### config.mk
export PLATFORM = ihp-sg13g2
export DESIGN_NAME = ps2_keyboard_evq
export DESIGN_NICKNAME = d
export VERILOG_FILES = /design/src/rtl/ps2_keyboard_evq.sv
export SDC_FILE = /design/constraint.sdc
export NUM_CORES = 1
export LEC_CHECK = 0
export ABC_AREA = 1
export BUFFER_PORTS_ARGS = -buffer_cell sg13g2_buf_2
export CAP_MARGIN = 10
export CORE_MARGIN = 22
export CORE_UTILIZATION = 45
export CTS_CLUSTER_SIZE = 6
export DETAILED_ROUTE_END_ITERATION = 16
export PLACE_DENSITY_LB_ADDON = 0.08
export SYNTH_ARGS = -nofsm -noshare
export SYNTH_HDL_FRONTEND = slang
export SYNTH_SLANG_ARGS = --single-unit
### constraint.sdc
create_clock -name clk -period 1.9 [get_ports clk]
set_input_delay 0.095 -clock clk [delete_from_list [all_inputs] [get_ports clk]]
set_output_delay 0.095 -clock clk [all_outputs]
set_load 0.05 [all_outputs]
### src/rtl/ps2_keyboard_evq.sv
// ps2_keyboard_evq
//   PS/2 keyboard receiver. Deframes 11-bit PS/2 frames (start, 8 data LSB
//   first, odd parity, stop), folds E0 (extended) and F0 (break) prefixes
//   into single key events and queues them in a FIFO drained through a
//   valid/ready port.
//
//   Optional build macro: PS2_ASCII_EN -- when defined, ev_ascii carries the
//   scan-code set 2 ASCII translation of the head entry; otherwise it is 0.
//
// Ports
//   clk, resetn          system clock, synchronous active-low reset
//   ps2_clk, ps2_data    raw asynchronous PS/2 pins
//   ev_ready             consumer pops the head when ev_valid & ev_ready
//   ovf_clr              clears the sticky overflow flag
//   ev_valid             FIFO non-empty
//   ev_code/break/ext    head event fields (all 0 when empty)
//   ev_ascii             ASCII of head (0 when unmapped/extended/empty)
//   fifo_count           entries held, 0..FIFO_DEPTH
//   frame_err            one-cycle pulse on a bad frame or mid-frame timeout
//   overflow             sticky: an event was dropped on a full FIFO
module ps2_keyboard_evq #(
    parameter int FIFO_DEPTH     = 8,
    parameter int SYNC_STAGES    = 3,
    parameter int TIMEOUT_CYCLES = 50000
) (
    input  logic                          clk,
    input  logic                          resetn,
    input  logic                          ps2_clk,
    input  logic                          ps2_data,
    input  logic                          ev_ready,
    input  logic                          ovf_clr,
    output logic                          ev_valid,
    output logic [7:0]                    ev_code,
    output logic                          ev_break,
    output logic                          ev_ext,
    output logic [7:0]                    ev_ascii,
    output logic [$clog2(FIFO_DEPTH):0]   fifo_count,
    output logic                          frame_err,
    output logic                          overflow
);
    localparam int AW = $clog2(FIFO_DEPTH);
    localparam int CW = AW + 1;
    localparam int TW = (TIMEOUT_CYCLES > 1) ? $clog2(TIMEOUT_CYCLES) : 1;
    localparam logic [TW-1:0] TMO_RELOAD = TW'(TIMEOUT_CYCLES - 1);

    typedef enum logic [1:0] {IDLE, RECV, CHECK} state_t;

    // Synchronisers idle high so reset never manufactures a falling edge.
    logic [SYNC_STAGES-1:0] csync_q;
    logic [1:0]             dsync_q;
    logic                   strobe, dbit;

    state_t         state_q, state_d;
    logic [3:0]     cnt_q, cnt_d;
    logic [7:0]     data_q, data_d;
    logic           par_q, par_d, stop_q, stop_d;
    logic [TW-1:0]  tmo_q, tmo_d;
    logic           ext_q, ext_d, brk_q, brk_d;
    logic           push_req;

    logic [9:0]     mem_q [FIFO_DEPTH];
    logic [AW-1:0]  wr_ptr_q, rd_ptr_q;
    logic [CW-1:0]  count_q, count_d;
    logic           ovf_q, ovf_d;
    logic           full, pop, push_ok, drop;
    logic [9:0]     head;

    assign strobe = csync_q[SYNC_STAGES-1] & ~csync_q[SYNC_STAGES-2];
    assign dbit   = dsync_q[1];

    // Frame FSM, timeout and prefix folding
    always_comb begin
        state_d   = state_q;
        cnt_d     = cnt_q;
        data_d    = data_q;
        par_d     = par_q;
        stop_d    = stop_q;
        tmo_d     = tmo_q;
        ext_d     = ext_q;
        brk_d     = brk_q;
        push_req  = 1'b0;
        frame_err = 1'b0;
        case (state_q)
            IDLE: begin
                if (strobe) begin
                    if (!dbit) begin
                        state_d = RECV;
                        cnt_d   = 4'd1;
                        tmo_d   = TMO_RELOAD;
                    end else begin
                        frame_err = 1'b1;
                    end
                end
            end
            RECV: begin
                if (strobe) begin
                    tmo_d = TMO_RELOAD;
                    cnt_d = cnt_q + 4'd1;
                    if (cnt_q <= 4'd8) begin
                        data_d = {dbit, data_q[7:1]};
                    end else if (cnt_q == 4'd9) begin
                        par_d = dbit;
                    end else begin
                        stop_d  = dbit;
                        state_d = CHECK;
                    end
                end else if (tmo_q == '0) begin
                    frame_err = 1'b1;
                    state_d   = IDLE;
                    ext_d     = 1'b0;
                    brk_d     = 1'b0;
                end else begin
                    tmo_d = tmo_q - TW'(1);
                end
            end
            CHECK: begin
                state_d = IDLE;
                if ((^{data_q, par_q}) && stop_q) begin
                    if (data_q == 8'hE0) begin
                        ext_d = 1'b1;
                    end else if (data_q == 8'hF0) begin
                        brk_d = 1'b1;
                    end else begin
                        // Flags clear even when the push is dropped on overflow.
                        push_req = 1'b1;
                        ext_d    = 1'b0;
                        brk_d    = 1'b0;
                    end
                end else begin
                    frame_err = 1'b1;
                    ext_d     = 1'b0;
                    brk_d     = 1'b0;
                end
            end
            default: state_d = IDLE;
        endcase
    end

    // FIFO control
    assign full    = (count_q == CW'(FIFO_DEPTH));
    assign pop     = ev_valid & ev_ready;
    assign push_ok = push_req & (~full | pop);
    assign drop    = push_req & full & ~pop;

    always_comb begin
        count_d = count_q;
        if (push_ok && !pop)      count_d = count_q + CW'(1);
        else if (!push_ok && pop) count_d = count_q - CW'(1);
        ovf_d = ovf_q;
        if (drop)         ovf_d = 1'b1;   // a new drop beats a same-cycle clear
        else if (ovf_clr) ovf_d = 1'b0;
    end

    always_ff @(posedge clk) begin
        if (!resetn) begin
            csync_q  <= '1;
            dsync_q  <= '1;
            state_q  <= IDLE;
            cnt_q    <= '0;
            data_q   <= '0;
            par_q    <= 1'b0;
            stop_q   <= 1'b0;
            tmo_q    <= '0;
            ext_q    <= 1'b0;
            brk_q    <= 1'b0;
            wr_ptr_q <= '0;
            rd_ptr_q <= '0;
            count_q  <= '0;
            ovf_q    <= 1'b0;
        end else begin
            csync_q  <= {csync_q[SYNC_STAGES-2:0], ps2_clk};
            dsync_q  <= {dsync_q[0], ps2_data};
            state_q  <= state_d;
            cnt_q    <= cnt_d;
            data_q   <= data_d;
            par_q    <= par_d;
            stop_q   <= stop_d;
            tmo_q    <= tmo_d;
            ext_q    <= ext_d;
            brk_q    <= brk_d;
            count_q  <= count_d;
            ovf_q    <= ovf_d;
            if (push_ok) wr_ptr_q <= wr_ptr_q + AW'(1);
            if (pop)     rd_ptr_q <= rd_ptr_q + AW'(1);
        end
    end

    // Storage needs no reset: entries are masked by ev_valid.
    always_ff @(posedge clk) begin
        if (resetn && push_ok) mem_q[wr_ptr_q] <= {brk_q, ext_q, data_q};
    end

    assign head       = mem_q[rd_ptr_q];
    assign ev_valid   = (count_q != '0);
    assign ev_code    = ev_valid ? head[7:0] : 8'h00;
    assign ev_ext     = ev_valid & head[8];
    assign ev_break   = ev_valid & head[9];
    assign fifo_count = count_q;
    assign overflow   = ovf_q;

`ifdef PS2_ASCII_EN
    function automatic logic [7:0] set2_ascii(input logic [7:0] c);
        case (c)
            8'h1C: return 8'h61; 8'h32: return 8'h62; 8'h21: return 8'h63;
            8'h23: return 8'h64; 8'h24: return 8'h65; 8'h2B: return 8'h66;
            8'h34: return 8'h67; 8'h33: return 8'h68; 8'h43: return 8'h69;
            8'h3B: return 8'h6A; 8'h42: return 8'h6B; 8'h4B: return 8'h6C;
            8'h3A: return 8'h6D; 8'h31: return 8'h6E; 8'h44: return 8'h6F;
            8'h4D: return 8'h70; 8'h15: return 8'h71; 8'h2D: return 8'h72;
            8'h1B: return 8'h73; 8'h2C: return 8'h74; 8'h3C: return 8'h75;
            8'h2A: return 8'h76; 8'h1D: return 8'h77; 8'h22: return 8'h78;
            8'h35: return 8'h79; 8'h1A: return 8'h7A;
            8'h45: return 8'h30; 8'h16: return 8'h31; 8'h1E: return 8'h32;
            8'h26: return 8'h33; 8'h25: return 8'h34; 8'h2E: return 8'h35;
            8'h36: return 8'h36; 8'h3D: return 8'h37; 8'h3E: return 8'h38;
            8'h46: return 8'h39;
            8'h29: return 8'h20; 8'h5A: return 8'h0D; 8'h66: return 8'h08;
            default: return 8'h00;
        endcase
    endfunction

    assign ev_ascii = (ev_valid && !head[8]) ? set2_ascii(head[7:0]) : 8'h00;
`else
    assign ev_ascii = 8'h00;
`endif

endmodule

======== Word-level counts from Yosys, hierarchy flattened ========
Memories as Yosys holds them, arrays and structs flattened. A register that Yosys moved wholly into a read port is not among the register bits.
Index checks and enable logic that the tools add are counted.
storage, ports and cells
  register bits after elaboration ......... 50
  output and inout bits ................... 25
  bits of input ports ..................... 6
  word-level logic and storage cells ...... 119
  memory bits (writable) .................. 80
  memories kept ........................... 1
memories
  memory  depth  width  read ports  clocked after memory_dff  wr ports  RTL line  text
  mem_q   8      10     1           1                         1         61        logic [9:0] mem_q [FIFO_DEPTH];
cells by class
  bitwise gates (word level) .............. 13
  equal/unequal tests ..................... 17
  mux-type cells .......................... 45
  reduce and logical (&&, ||, !) cells .... 22
  $add $sub $neg .......................... 6
  magnitude comparators ................... 1
operators with widths
  kind                                                                   number
  16-bit 2-to-1 mux                                                      4
  16-bit one-hot mux with 2 select lines                                 1
  4-bit AND reduction                                                    6
  1-bit 2-to-1 mux                                                       21
  4-bit 2-to-1 mux                                                       5
  8-bit equality test (second input constant)                            2
  16-bit logical NOT                                                     1
  16-bit by 1-bit subtractor with 16-bit output (second input constant)  1
  3-bit != test (second input constant)                                  5
  2-bit 2-to-1 mux                                                       6
  2-bit != test (second input constant)                                  5
  9-bit XOR reduction                                                    1
  4-bit by 1-bit adder with 4-bit output (second input constant)         2
  4-bit equality test (second input constant)                            2
  8-bit 2-to-1 mux                                                       1
  4-bit one-hot mux with 2 select lines                                  1
  2-bit nonzero test                                                     4
  1-bit AND                                                              7
  3-bit by 1-bit adder with 3-bit output (second input constant)         2
  3-bit 2-to-1 mux                                                       2
  1-bit inverter                                                         5
  5-bit AND reduction                                                    1
  4-bit <= comparator (second input constant)                            1
  1-bit logical AND                                                      4
  other kinds (12)                                                       14

======== Longest topological paths before layout ========
  word-level depth ........................ 10
  gate-level depth with buffers ........... 19

======== Least setup slack after synthesis ========
Ideal clock, no wire load.
  path type ............................... register to register
  start ................................... reg tmo_q[0]
  end ..................................... reg tmo_q[9]
  cell stages (with the launch flop) ...... 19
  path slack .............................. 173 ps
  data required time ...................... 1774 ps
  setup time .............................. 126 ps
  period minus slack after synthesis ...... 1727 ps
  data arrival time ....................... 1601 ps
  cells stage by stage .................... dfrbpq_1 inv_2 nand3b_1 nor2_2 nand2_2 nor3_2 nand3_1 nor2_2 nand2b_2 nor2_2 nand2b_2 nor2_2 nand2b_2 nor2_2 nand2_2 nand2_2 buf_8 o21ai_1 a21oi_1
on the way
  cells in the longest elaborated chain, start to end .. 4
RTL lines
  element                                        RTL line  text
  start, declared                                57        logic [TW-1:0] tmo_q, tmo_d;
  start signal, assigned                         178       tmo_q <= tmo_d;
  16-bit by 1-bit subtractor with 16-bit output  113       tmo_d = tmo_q - TW'(1);
  16-bit 2-to-1 mux                              107       end else if (tmo_q == '0) begin
  16-bit 2-to-1 mux                              96        if (strobe) begin
  16-bit one-hot mux with 2 select lines         83        case (state_q)
Parallel ways exist; a longest one is shown, timed or not. The select of a mux whose other input is x is not followed.
A chain may end at the register's enable or synchronous reset.

======== Worst setup path after layout ========
  start ................................... reg tmo_q[2]
  end ..................................... out frame_err
on the way
  cells in the longest elaborated chain, start to end .. 4
RTL lines
  element                                RTL line  text
  16-bit logical NOT                     107
  1-bit 2-to-1 mux                       107
  1-bit 2-to-1 mux                       96
  1-bit one-hot mux with 3 select lines  83
  end, declared                          38        output logic frame_err,
No other way between the ends.

==> results.cfg <==
[critical_path]
critPathArrivalTime_ps = 1930
r2r_slack_ps = -120
cp-end-kind = primary output
start_kind = flip-flop
worstSetupPathType = reg -> out
cp_max_fo = 3
required_ps = 1800

[detailed_routing]
metal4_length_um = 723
drtIter0Drc = 248
routed_via_density = 5.34
drc = 0
drtAntennaViolNets = 0
wl_metal3_mm = 9.11
metal2Wirelength_mm = 12.5
wl_mm = 22.4
routedWlPerCell_um = 20.8
vias = 5738
drt-pass1-iter-count = 4

[clock_network]
cts_tree = done
clk_path_buf_depth = 3
clock_sinks = 133
path_clk_slew_ps = 30
htreeDepth = 5
clk_latency_ps = 370
cts_root_buf = buf_8
numCtsBuffers = 49

[synthesis]
synthCells = 750
syn_avg_cell_area_um2 = 15.6
ys_seq_elements = 133
ys_seq_area_share_pct = 55.6
netlist_area_mm2 = 0.0117
synth_warnings = 1
synthDistinctLibCells = 30

[power]
power_uw = 8190
p_leak_uw = 0.709
power_density_mw_per_mm2 = 517
ir_drop_v = 0.0144

[timing]
post-route-min-period_ps = 2020
skew_ps = 5.18
period_share_pct = 106
slew_violations = 0
fmax_mhz = 494
worst_slack_ps = -123
worst-slew-pin-transition_ps = 254
slew_headroom_pct = 89.9
finalHoldViolCount = 0
setup_viol = 18
rsz0062_at_grt = true
drv_fanout = 1
fin_hold_ws_ps = 90.5

[placement]
dpl_worst_slack_ps = -49.5
io_buffer_count = 22
dp_hpwl_mm = 15.6
dpl.cell_count = 944
gp_congestion = 0.485
place_area_mm2 = 0.0133

[floorplanning]
initial_core_util_pct = 45.8
tap_cells = 0
die_w_um = 205
die_y_um = 205
ios = 31
core_area_mm2 = 0.0256
rows = 42
dieArea_mm2 = 0.0422

[cells_and_area]
area_delta_synth_final_pct = 35.1
num_antenna_cells = 0
fill_cells = 1324
finalNetCount = 1077
drive_above_1_share_pct = 14.9
final_cell_area_mm2 = 0.0158
instances_no_fill = 1074

[global_routing]
grt_antenna_before_repair = 0
grt_pass1_wl_mm = 35.2
gr-usage-all-layers_pct = 7.12
grt-ovfl-total = 0
grt_pass1_vias = 5734
grt_max_degree = 17

[min_path]
hold_class = in -> reg

[outcome]
status = finished with violations
violations = max-fanout violations, negative setup slack

[flow_run]
drv_cap = 0
[routing by layer]
metal	global-route usage [%]	share of wire (%)	up-vias
Metal5	0	0	-
Metal4	0.200	3.2	0
Metal3	10.8	41	122
Metal2	18.4	56	2526
Metal1	-	-	3090
[placed cells by master (no fill, tap or decap), types with 12 or more instances in the layout]
cell	count
nor3_1	14
o21ai_1	150
buf_2	35
nand2_2	16
a21oi_1	63
nor2_1	38
nand2_1	101
inv_1	74
buf_1	111
buf_16	18
dfrbpq_1	129
buf_4	12
tiehi	133
nand3_1	18
nand2b_1	24
buf_8	48
[flip-flops by register name, indices dropped and copies added, names as in the netlist, named ones only]
register and cells:
wr_ptr_q 3, fifo_count 4, data_q 8, csync_q 3, stop_q 1, rd_ptr_q 3, mem_q 80, cnt_q 4
ext_q 1, state_q 2, par_q 1, dsync_q 2, brk_q 1, overflow 1, tmo_q 16
[cells by family (layout without fill, tap and decap cells)]
logic type	Yosys count	count (layout)	synth area share (%)
AOI/OAI and AO/OA	228	228	17.8
xor gates and xnor gates	11	11	1.36
buffers and inverters	122	307	6.64
DFF	133	133	55.6
muxes	10	10	1.55
other	2	141	0.124
and+or+nand+nor	244	244	17.0
[path summary, 6_finish.rpt]
kind | startpoint | end | cells past startpoint
max | tmo_q[2]$_SDFFE_PN0P_ | frame_err | 16
min | ev_ready | overflow$_SDFFE_PN0P_ | 5
max reg2reg | tmo_q[2]$_SDFFE_PN0P_ | tmo_q[14]$_SDFFE_PN0P_ | 20
min reg2reg | csync_q[0]$_SDFF_PN1_ | csync_q[1]$_SDFF_PN1_ | 1
[layout make-up]
class	instances	area (µm²)	area share (%)
Clock buffer	49	1500	9.50
Clock inverter	5	27.2	0.172
Inverter	74	415	2.62
Multi-Input combinational cell	493	4540	28.6
Sequential cell	133	6520	41.2
Tie cell	141	1020	6.46
Timing Repair Buffer	179	1810	11.4
[what timing repair did]
item | in CTS | in global routing
hold buffers | 4 | 0
setup buffers | 67 | 29
setup endpoints to repair | 12 | 103
endpoints found under the hold margin | 8 | 0
resized for setup | 7 | 59
pin swaps | 19 | 17
[worst max-delay path, cell delays in order, from the launching register on]
cell      delay [ps]
dfrbpq_1         190
nand3b_1         140
nor2_2            70
buf_1             80
nand2_2           60
nor3_2            90
nand3_1          130
nor2_2           100
nand2b_2          80
nor2_2            80
nand2b_2          70
nor2_2            70
nand2b_2          60
nor2_2            70
nand2_2           70
nand3_1           90
buf_8            110
[power by group]
| part | switching (µW) | internal (µW) |
|---|---|---|
| combinational | 523 | 234 |
| clock | 1020 | 2500 |
| sequential | 35.1 | 3870 |
[Yosys cell counts]
library cell,n,area share (%)
a21oi_1,68,5.3
a22oi_1,10,0.93
and2_1,4,0.31
and4_1,1,0.12
buf_1,46,2.8
buf_2,1,0.077
buf_8,1,0.20
dfrbpq_1,133,56
inv_1,69,3.2
inv_2,5,0.31
mux2_1,10,1.5
nand2_1,114,7.1
nand2_2,3,0.28
nand2b_1,25,1.9
nand2b_2,3,0.37
nand3_1,18,1.4
nand3b_1,2,0.22
nand4_1,2,0.19
nor2_1,42,2.6
nor2_2,5,0.46
nor2b_1,5,0.39
nor3_1,16,1.2
nor3_2,1,0.14
nor4_1,2,0.19
o21ai_1,150,12
or2_1,1,0.077
tiehi,1,0.062
tielo,1,0.062
xnor2_1,10,1.2
xor2_1,1,0.12
[stage by stage]
stage                     setup TNS [ps]  util, %
final                              -1400     61.8
after global routing               -6300     61.8
after CTS                           -195     60.0
after detailed placement            -363     51.9
after global placement                 0     51.9
after floorplan                        0        -
No activity file was read; power rests on OpenSTA's default activity.
